--- config.mk ---
export PLATFORM = ihp-sg13g2
export DESIGN_NAME = msk_rnd_feeder
export DESIGN_NICKNAME = d
export VERILOG_FILES = /design/src/rtl/msk_rnd_pkg.sv /design/src/rtl/msk_lfsr_step.sv /design/src/rtl/msk_rnd_feeder.sv
export SDC_FILE = /design/constraint.sdc
export NUM_CORES = 1
export LEC_CHECK = 0
export BUFFER_PORTS_ARGS = -buffer_cell sg13g2_buf_2
export CAP_MARGIN = 10
export CORE_UTILIZATION = 55
export DETAILED_ROUTE_END_ITERATION = 8
export GPL_TIMING_DRIVEN = 0
export PLACE_DENSITY_LB_ADDON = 0.3
export SYNTH_ARGS = -nofsm -noshare
export SYNTH_HDL_FRONTEND = slang
export SYNTH_SLANG_ARGS = --single-unit
export TNS_END_PERCENT = 100
--- constraint.sdc ---
create_clock -name clk -period 2.7 [get_ports clk]
set_input_delay 0.81 -clock clk [delete_from_list [all_inputs] [get_ports clk]]
set_output_delay 0.81 -clock clk [all_outputs]
set_load 0.1 [all_outputs]
--- src/rtl/msk_rnd_pkg.sv ---
// Shared types and constants for the masked-gadget randomness feeder.
// Holds the LFSR geometry, tap positions and the feeder FSM state type.
package msk_rnd_pkg;

  localparam int LFSR_W       = 64;
  localparam int SEED_CHUNK_W = 32;
  localparam int TAP0         = 63;
  localparam int TAP1         = 62;
  localparam int TAP2         = 60;
  localparam int TAP3         = 59;

  typedef enum logic [1:0] {
    SEED = 2'd0,
    WARM = 2'd1,
    RUN  = 2'd2
  } fsm_t;

  // Feedback of x^64+x^63+x^61+x^60+1 in Fibonacci form
  function automatic logic lfsr_fb(input logic [LFSR_W-1:0] s);
    return s[TAP0] ^ s[TAP1] ^ s[TAP2] ^ s[TAP3];
  endfunction

endpackage

--- src/rtl/msk_lfsr_step.sv ---
// Combinational N-step advance of the 64-bit Fibonacci LFSR (unrolled).
module msk_lfsr_step
  import msk_rnd_pkg::*;
#(
  parameter int N = 1
) (
  input  logic [LFSR_W-1:0] cur,
  output logic [LFSR_W-1:0] nxt
);

  logic [LFSR_W-1:0] t;

  always_comb begin
    t = cur;
    for (int i = 0; i < N; i++) begin
      t = {t[LFSR_W-2:0], lfsr_fb(t)};
    end
    nxt = t;
  end

endmodule

--- src/rtl/msk_rnd_feeder.sv ---
// Fresh-randomness feeder for HPC2 masked gadgets: seedable LFSR, warm-up, valid/ready out.
// Optional macro MSK_RND_FEEDER_ZERO_EN forces rnd to zero (debug only, never for SCA builds).
module msk_rnd_feeder
  import msk_rnd_pkg::*;
#(
  parameter int d      = 2,
  parameter int RND_W  = d * (d - 1) / 2,
  parameter int WARMUP = 128
) (
  input  logic                    clk,
  input  logic                    rst,
  input  logic [SEED_CHUNK_W-1:0] seed_in,
  input  logic                    seed_valid,
  output logic                    seed_ready,
  input  logic                    reseed_req,
  output logic [RND_W-1:0]        rnd,
  output logic                    rnd_valid,
  input  logic                    rnd_ready,
  output logic                    seed_zero
);

  localparam int WCNT_W = (WARMUP > 0) ? $clog2(WARMUP + 1) : 1;
  localparam logic [WCNT_W-1:0] WARM_LAST = WCNT_W'((WARMUP > 0) ? WARMUP - 1 : 0);

  fsm_t              state, state_nxt;
  logic [LFSR_W-1:0] s, s_nxt, s_adv;
  logic              chunk_cnt, chunk_nxt;
  logic [WCNT_W-1:0] warm_cnt, warm_nxt;
  logic              zero_nxt;

  msk_lfsr_step #(.N(RND_W)) u_step (
    .cur (s),
    .nxt (s_adv)
  );

  always_ff @(posedge clk or posedge rst) begin
    if (rst) begin
      state     <= SEED;
      s         <= '0;
      chunk_cnt <= 1'b0;
      warm_cnt  <= '0;
      seed_zero <= 1'b0;
    end else begin
      state     <= state_nxt;
      s         <= s_nxt;
      chunk_cnt <= chunk_nxt;
      warm_cnt  <= warm_nxt;
      seed_zero <= zero_nxt;
    end
  end

  always_comb begin
    state_nxt  = state;
    s_nxt      = s;
    chunk_nxt  = chunk_cnt;
    warm_nxt   = warm_cnt;
    zero_nxt   = 1'b0;
    seed_ready = (state == SEED);
    rnd_valid  = (state == RUN);
    case (state)
      SEED: begin
        if (seed_valid) begin
          s_nxt     = {s[SEED_CHUNK_W-1:0], seed_in};
          chunk_nxt = ~chunk_cnt;
          if (chunk_cnt) begin
            // An all-zero state would lock the LFSR; substitute 1 and flag it
            if (s_nxt == '0) begin
              s_nxt    = LFSR_W'(1);
              zero_nxt = 1'b1;
            end
            warm_nxt  = '0;
            state_nxt = (WARMUP == 0) ? RUN : WARM;
          end
        end
      end
      WARM: begin
        s_nxt    = s_adv;
        warm_nxt = WCNT_W'(warm_cnt + 1'b1);
        if (warm_cnt == WARM_LAST) state_nxt = RUN;
      end
      RUN: begin
        // Reseed wins over a same-cycle transfer: the state is held
        if (reseed_req) begin
          state_nxt = SEED;
          chunk_nxt = 1'b0;
        end else if (rnd_ready) begin
          s_nxt = s_adv;
        end
      end
      default: state_nxt = SEED;
    endcase
  end

`ifdef MSK_RND_FEEDER_ZERO_EN
  assign rnd = '0;
`else
  always_comb begin
    rnd = '0;
    for (int k = 0; k < RND_W; k++) rnd[k] = s[LFSR_W-1-k];
  end
`endif

endmodule

==> flow_metrics.tcl, run 1 <==
set metrics [dict create \
    status "finished, violations left" \
    violations "fanout limit" \
    synth_ff_type "dfrbpq_1" \
    slowest_stage "buf_1" \
    min-delay-start "s[39]$_DFFE_PP0P_" \
    syn-num-nets 486 \
    die_y_um 154 \
    core_area_um2 13800 \
    cts_tree "built" \
    antenna_cells 0 \
    crit_type "in2reg" \
    tns_ns 0 \
    grt.overflow.total 0 \
    cp_cell_sequence "buf_2, nand2b_1, o21ai_1, o21ai_1, buf_8, buf_1, buf_16, buf_1, nand2_2, o21ai_1" \
    track_usage 0.0935 \
    timing.rr.start "state[0]$_DFFE_PP0P_" \
    clock_sinks 76 \
    insertion_delay_ns 0.34 \
    yosys.area.top_type "dfrbpq_1" \
    synth_most_common_cell "dfrbpq_1" \
    gp_congestion 0.501 \
    clockBufferDepth 2 \
    grt_start_max_net_pins 17 \
    ir_worst_vdd_uv 8500 \
    synthCells 449 \
    rsz0062_at_grt "no" \
    ys_types 27 \
    ant_nets 0 \
    route.metal3.wl_um 7010 \
    final_area_um2 8800 \
    p_switching_uw 1310 \
    max_freq_mhz 475 \
    drt_wl_total_um 15700 \
    n_tap_cell 0 \
    top_layer "Metal5" \
    setup.worst_path.start_class "input port" \
    ys_ff_latch 76 \
    rows 31 \
    h-tree-depth 4 \
    hpwl_um 12200 \
    dpl.cell_count 529 \
    syn_avg_cell_area_um2 17.2 \
    vias_per_cell 6.42 \
    grt_pass1_vias 3691 \
    crit_fanout 8 \
    holdPathEnd "s[39]$_DFFE_PP0P_" \
    intPower_uw 3360 \
    leakagePower_uw 0.380 \
    syn_area_um2 7740 \
    ios 41 \
    vias 3530 \
    instances_no_fill 550 \
    post-route-period-util 0.781 \
    tightest_slew_ns 0.585 \
    final-hold-violation-count 0 \
    cp_data_arrival_time_ns 2.31 \
    end_kind "register" \
    firstDrtPassIters 4 \
    whs_path_depth 2 \
    switching_share 0.281 \
    synth.area.top_cells "dfrbpq_1, o21ai_1, nand2_2" \
    power_frac_seq 0.530 \
    drv_cap 0 \
    crit_top_cell "o21ai_1" \
    clkPwrFrac 0.159 \
    yosysSeqAreaShare 0.481 \
    die_area_um2 23600 \
    wl_metal2_um 8020 \
    postCtsHoldBufs 0 \
    yosys-top-cells-count "dfrbpq_1, o21ai_1, nor2b_1, nand2_2, a21oi_1" \
    metal4_length_um 597 \
    fin_worst_skew_ns 0.00420 \
    path_clk_slew_ns 0.03 \
    required_ns 2.90 \
    synth_warnings 1 \
    grt_antenna_before_repair 0 \
    drc 0 \
    ff2ff_path_depth 12 \
    hold_path_class "reg2reg" \
    post-cts-setup-buffer-count 0 \
    drv_fanout 1 \
    r2r-end "s[14]$_DFFE_PP0P_" \
    regToRegSetupSlack_ns 0.67 \
    die_x_um 154 \
    p_comb_frac 0.310 \
    power_density_nw_per_um2 531 \
    port_buffers 40 \
    finalSetupViolations 0 \
    post_cts_resized 0 \
    grt_pass1_wl_um 24800 \
    drtIter0Drc 240 \
    syn_to_final_growth_pct 13.8 \
    critPathMaxStageDelay_ns 0.45 \
    root_buffer "buf_4" \
    nNetsFinal 585 \
    slew_violations 0 \
    initial_core_util 0.559 \
    finalCriticalPeriod_ns 2.11 \
    yosysTopAreaCellShare 0.481 \
    cts-buffers-inserted 17 \
    drive_above_1_share 0.285 \
    routedWlPerCell_um 28.5 \
    slew_headroom 0.767 \
    dpl-instance-area_um2 8390 \
]
[state kept, by name, indices dropped and copies added (netlist names)]
name / flops
chunk_cnt: 1
state: 2
seed_zero: 1
s: 64
warm_cnt: 8
[critical path, delay by kind of cell]
kind	cells	cell delay [ns]
AOI/OAI and AO/OA	3	0.20
buffers and inverters	5	1.11
and+or+nand+nor	2	0.17
[stage by stage]
step            util  setup slack [ns]  hold WS, ns  total power, uW
2_1_floorplan      -             0.361        0.260             3520
3_3_place_gp   0.585            -0.219        0.269             3790
3_5_place_dp   0.606             0.282        0.274             3920
4_1_cts        0.636             0.622        0.283             4670
5_1_grt        0.636             0.517        0.297             4920
6_report       0.636             0.593        0.281             4680
[how the worst max path moves through the flow]
stage	to	from	depth (start not counted)
after floorplan	chunk_cnt$_DFFE_PP0P_	rst	1
after global placement	s[55]$_DFFE_PP0P_	rst	2
after detailed placement	s[62]$_DFFE_PP0P_	reseed_req	10
after CTS	s[62]$_DFFE_PP0P_	reseed_req	10
after global routing	s[14]$_DFFE_PP0P_	state[0]$_DFFE_PP0P_	12
final	s[62]$_DFFE_PP0P_	reseed_req	10
[routing by layer]
| metal | track usage | up-vias |
|---|---|---|
| Metal2 | 0.236 | 1626 |
| Metal4 | 0.00117 | 4 |
| Metal3 | 0.147 | 105 |
| Metal1 | - | 1795 |
| Metal5 | 0 | - |
[final cells by class]
type | count | area, um^2
Clock inverter | 4 | 21.8
Multi-Input combinational cell | 337 | 3290
Clock buffer | 17 | 392
Fill cell | 682 | 5030
Sequential cell | 76 | 3720
Inverter | 8 | 45.4
Buffer | 28 | 682
Timing Repair Buffer | 80 | 653
[layout by cell type (no fill, tap or decap)]
| cell type | synthesis | layout |
|---|---|---|
| xnor2_1 | 5 | 5 |
| nand2_1 | 15 | 15 |
| xor2_1 | 2 | 2 |
| nand2_2 | 57 | 57 |
| inv_1 | 7 | 11 |
| and3_1 | 1 | 1 |
| dfrbpq_1 | 76 | 76 |
| nor2_1 | 11 | 11 |
| buf_2 | 5 | 45 |
| or2_1 | 3 | 3 |
| nor2b_1 | 64 | 64 |
| a21oi_1 | 56 | 56 |
| buf_16 | 6 | 6 |
| buf_1 | 0 | 40 |
| nand4_1 | 5 | 5 |
| a21oi_2 | 10 | 10 |
| o21ai_1 | 73 | 73 |
| nand2b_1 | 3 | 3 |
| nor2b_2 | 1 | 1 |
| nand3_1 | 4 | 4 |
| buf_4 | 4 | 5 |
| or4_1 | 1 | 1 |
| nor3_1 | 6 | 6 |
| mux2_1 | 3 | 3 |
| inv_2 | 1 | 1 |
| buf_8 | 13 | 29 |
| nor4_1 | 14 | 14 |
| nor2_2 | 3 | 3 |
[kinds of logic after synthesis]
family	synth area share
compound gates	0.170
xor+xnor	0.0131
buf+inv	0.0940
flops	0.481
mux	0.00704
simple gates	0.235
[power by group through the flow]
stage               Clock (uW)  Combinational [uW]  Sequential, uW
global placement             0                1300            2490
finish                     746                1450            2480
global route               803                1590            2530
CTS                        753                1440            2480
detailed placement           0                1430            2500
floorplan                    0                1090            2430
(Power assumes the default switching activity.)
==> run 2: changes to the inputs <==
==> constraint.sdc (replaced) <==
create_clock -name clk -period 2 [get_ports clk]
set_input_delay 0.6 -clock clk [delete_from_list [all_inputs] [get_ports clk]]
set_output_delay 0.6 -clock clk [all_outputs]
set_load 0.1 [all_outputs]
==> run 2 against run 1 <==
  * The run still ends with fanout limit unresolved
  * Combinational power grew 34%
  * Via count grew 0.28%
  * Sequential cell count is the same
  * Core utilization grew 0.12 points
  * Worst setup slack lost 0.35 ns
  * Final area grew 0.19%
  * Worst hold slack gained 0.00087 ns
  * Clock power grew 34%
  * Total power grew 35%
  * First-iteration DRC count grew 2.5%
  * Wire length shrank 1.3%
  * Non-clock buffer count grew 1
  * Critical endpoint is now s[43]$_DFFE_PP0P_
==> flow_metrics.tcl, run 2 (same netlist as run 1, synthesis figures left out) <==
set metrics [dict create \
    cp_data_arrival_time_ns 1.95 \
    multiInputGateArea_um2 3290 \
    tightest_slew_ns 0.293 \
    nNetsFinal 586 \
    die_y_um 154 \
    vias 3540 \
    post-route-period-util 0.877 \
    rows 31 \
    whs_ns 0.282 \
    final_common_cell "dfrbpq_1" \
    n_tap_cell 0 \
    grt.overflow.total 0 \
    ir_worst_vdd_uv 11500 \
    leakagePower_uw 0.375 \
    finalCriticalPeriod_ns 1.75 \
    crit_type "reg2reg" \
    critPathMaxStageDelay_ns 0.19 \
    drt_wl_total_um 15500 \
    fillers 708 \
    routedWlPerCell_um 28.1 \
    path_buf_inv 8 \
    seqCellArea_um2 3720 \
    rsz0062_at_grt "no" \
    drv_fanout 1 \
    max_freq_mhz 570 \
    crit_top_cell "buf_8" \
    port_buffers 40 \
    ant_nets 0 \
    drc 0 \
    violations "fanout limit" \
    die_area_um2 23600 \
    path_delay_family "buffers and inverters" \
    power_density_nw_per_um2 714 \
    drive_above_1_share 0.294 \
    path_clk_slew_ns 0.03 \
    initial_core_util 0.559 \
    ios 41 \
    grt_start_max_net_pins 17 \
    grt_pass1_wl_um 24400 \
    power.total_uw 6300 \
    track_usage 0.0926 \
    top_register "s" \
    crit_fanout 8 \
    fin_ws_ns 0.247 \
    h-tree-depth 4 \
    status "finished, violations left" \
    end_kind "register" \
    finalSetupViolations 0 \
    required_ns 2.20 \
    antenna_cells 0 \
    slew_violations 0 \
    hpwl_um 12100 \
    largest_register_ffs 64 \
    fin_worst_skew_ns 0.00344 \
    slew_headroom 0.883 \
    setup.worst_path.start_class "register" \
    metal4_length_um 549 \
    core_area_um2 13800 \
    cts_tree "built" \
    drtIter0Drc 246 \
    die_x_um 154 \
    firstDrtPassIters 4 \
    final-hold-violation-count 0 \
    top_regs "s x64, warm_cnt x8, state x2" \
    hold_path_class "reg2reg" \
    clockBufferDepth 2 \
    vias_per_cell 6.42 \
    drv_cap 0 \
    cp_cell_sequence "buf_1, nand2b_1, inv_1, nor2_2, buf_8, buf_2, buf_8, buf_2, buf_8, buf_1, a21oi_1, o21ai_1" \
    slowest_stage "buf_1" \
    route.metal3.wl_um 7100 \
    gp_congestion 0.496 \
    root_buffer "buf_4" \
    cts-buffers-inserted 17 \
    tns_ns 0 \
    final_cell_mix "dfrbpq_1, o21ai_1, nor2b_1" \
    clock_sinks 76 \
    grt_antenna_before_repair 0 \
    post-place-ws_ns -0.238 \
    utilization 0.637 \
    insertion_delay_ns 0.33 \
    wl_metal2_um 7820 \
    syn_to_final_growth_pct 14.0 \
    grt_pass1_vias 3706 \
]
[run 2: report_power, final]
part	switching, uW	internal (uW)
clock	394	608
sequential	379	2970
combinational	989	956
[run 2: layout make-up]
class,instances,area share
Buffer,28,0.0774
Clock buffer,17,0.0444
Timing Repair Buffer,81,0.0757
Multi-Input combinational cell,337,0.373
Inverter,8,0.00535
Clock inverter,4,0.00247
Sequential cell,76,0.422
[run 2: through the flow]
stage	cell area [um^2]	cells
after floorplan	7740	449
after global placement	8100	489
after detailed placement	8400	530
after CTS	8820	551
after global routing	8820	551
final	8820	551
[run 2: final timing paths]
path	from	to	slack (ns)	depth (start not counted)
setup reg to reg	state[0]$_DFFE_PP0P_	s[43]$_DFFE_PP0P_	0.25	12
max in group asynchronous	rst	warm_cnt[1]$_DFFE_PP0P_	0.78	5
min in group asynchronous	rst	state[1]$_DFFE_PP0P_	0.67	3
hold reg to reg	s[33]$_DFFE_PP0P_	s[33]$_DFFE_PP0P_	0.28	2
hold / removal	s[33]$_DFFE_PP0P_	s[33]$_DFFE_PP0P_	0.28	2
setup / recovery	state[0]$_DFFE_PP0P_	s[43]$_DFFE_PP0P_	0.25	12
[run 2: routing by layer]
metal | global-route usage | vias up | part of all wire
Metal4 | 0.00272 | 0 | 0.035
Metal5 | 0 | - | 0
Metal3 | 0.144 | 100 | 0.46
Metal2 | 0.235 | 1641 | 0.51
Metal1 | - | 1799 | -
[run 2: worst register-to-register path: stages (launching register included)]
cell and delay (ns):
dfrbpq_1 0.18, buf_1 0.16, nand2b_1 0.12, inv_1 0.07, nor2_2 0.08, buf_8 0.09, buf_2 0.14, buf_8 0.11
buf_2 0.15, buf_8 0.12, buf_1 0.19, a21oi_1 0.12, o21ai_1 0.10
[run 2: what timing repair did]
item                       CTS  global route
hold buffers                 0             0
setup buffers                0             0
setup endpoints to repair    4            32
resized for setup            2             2
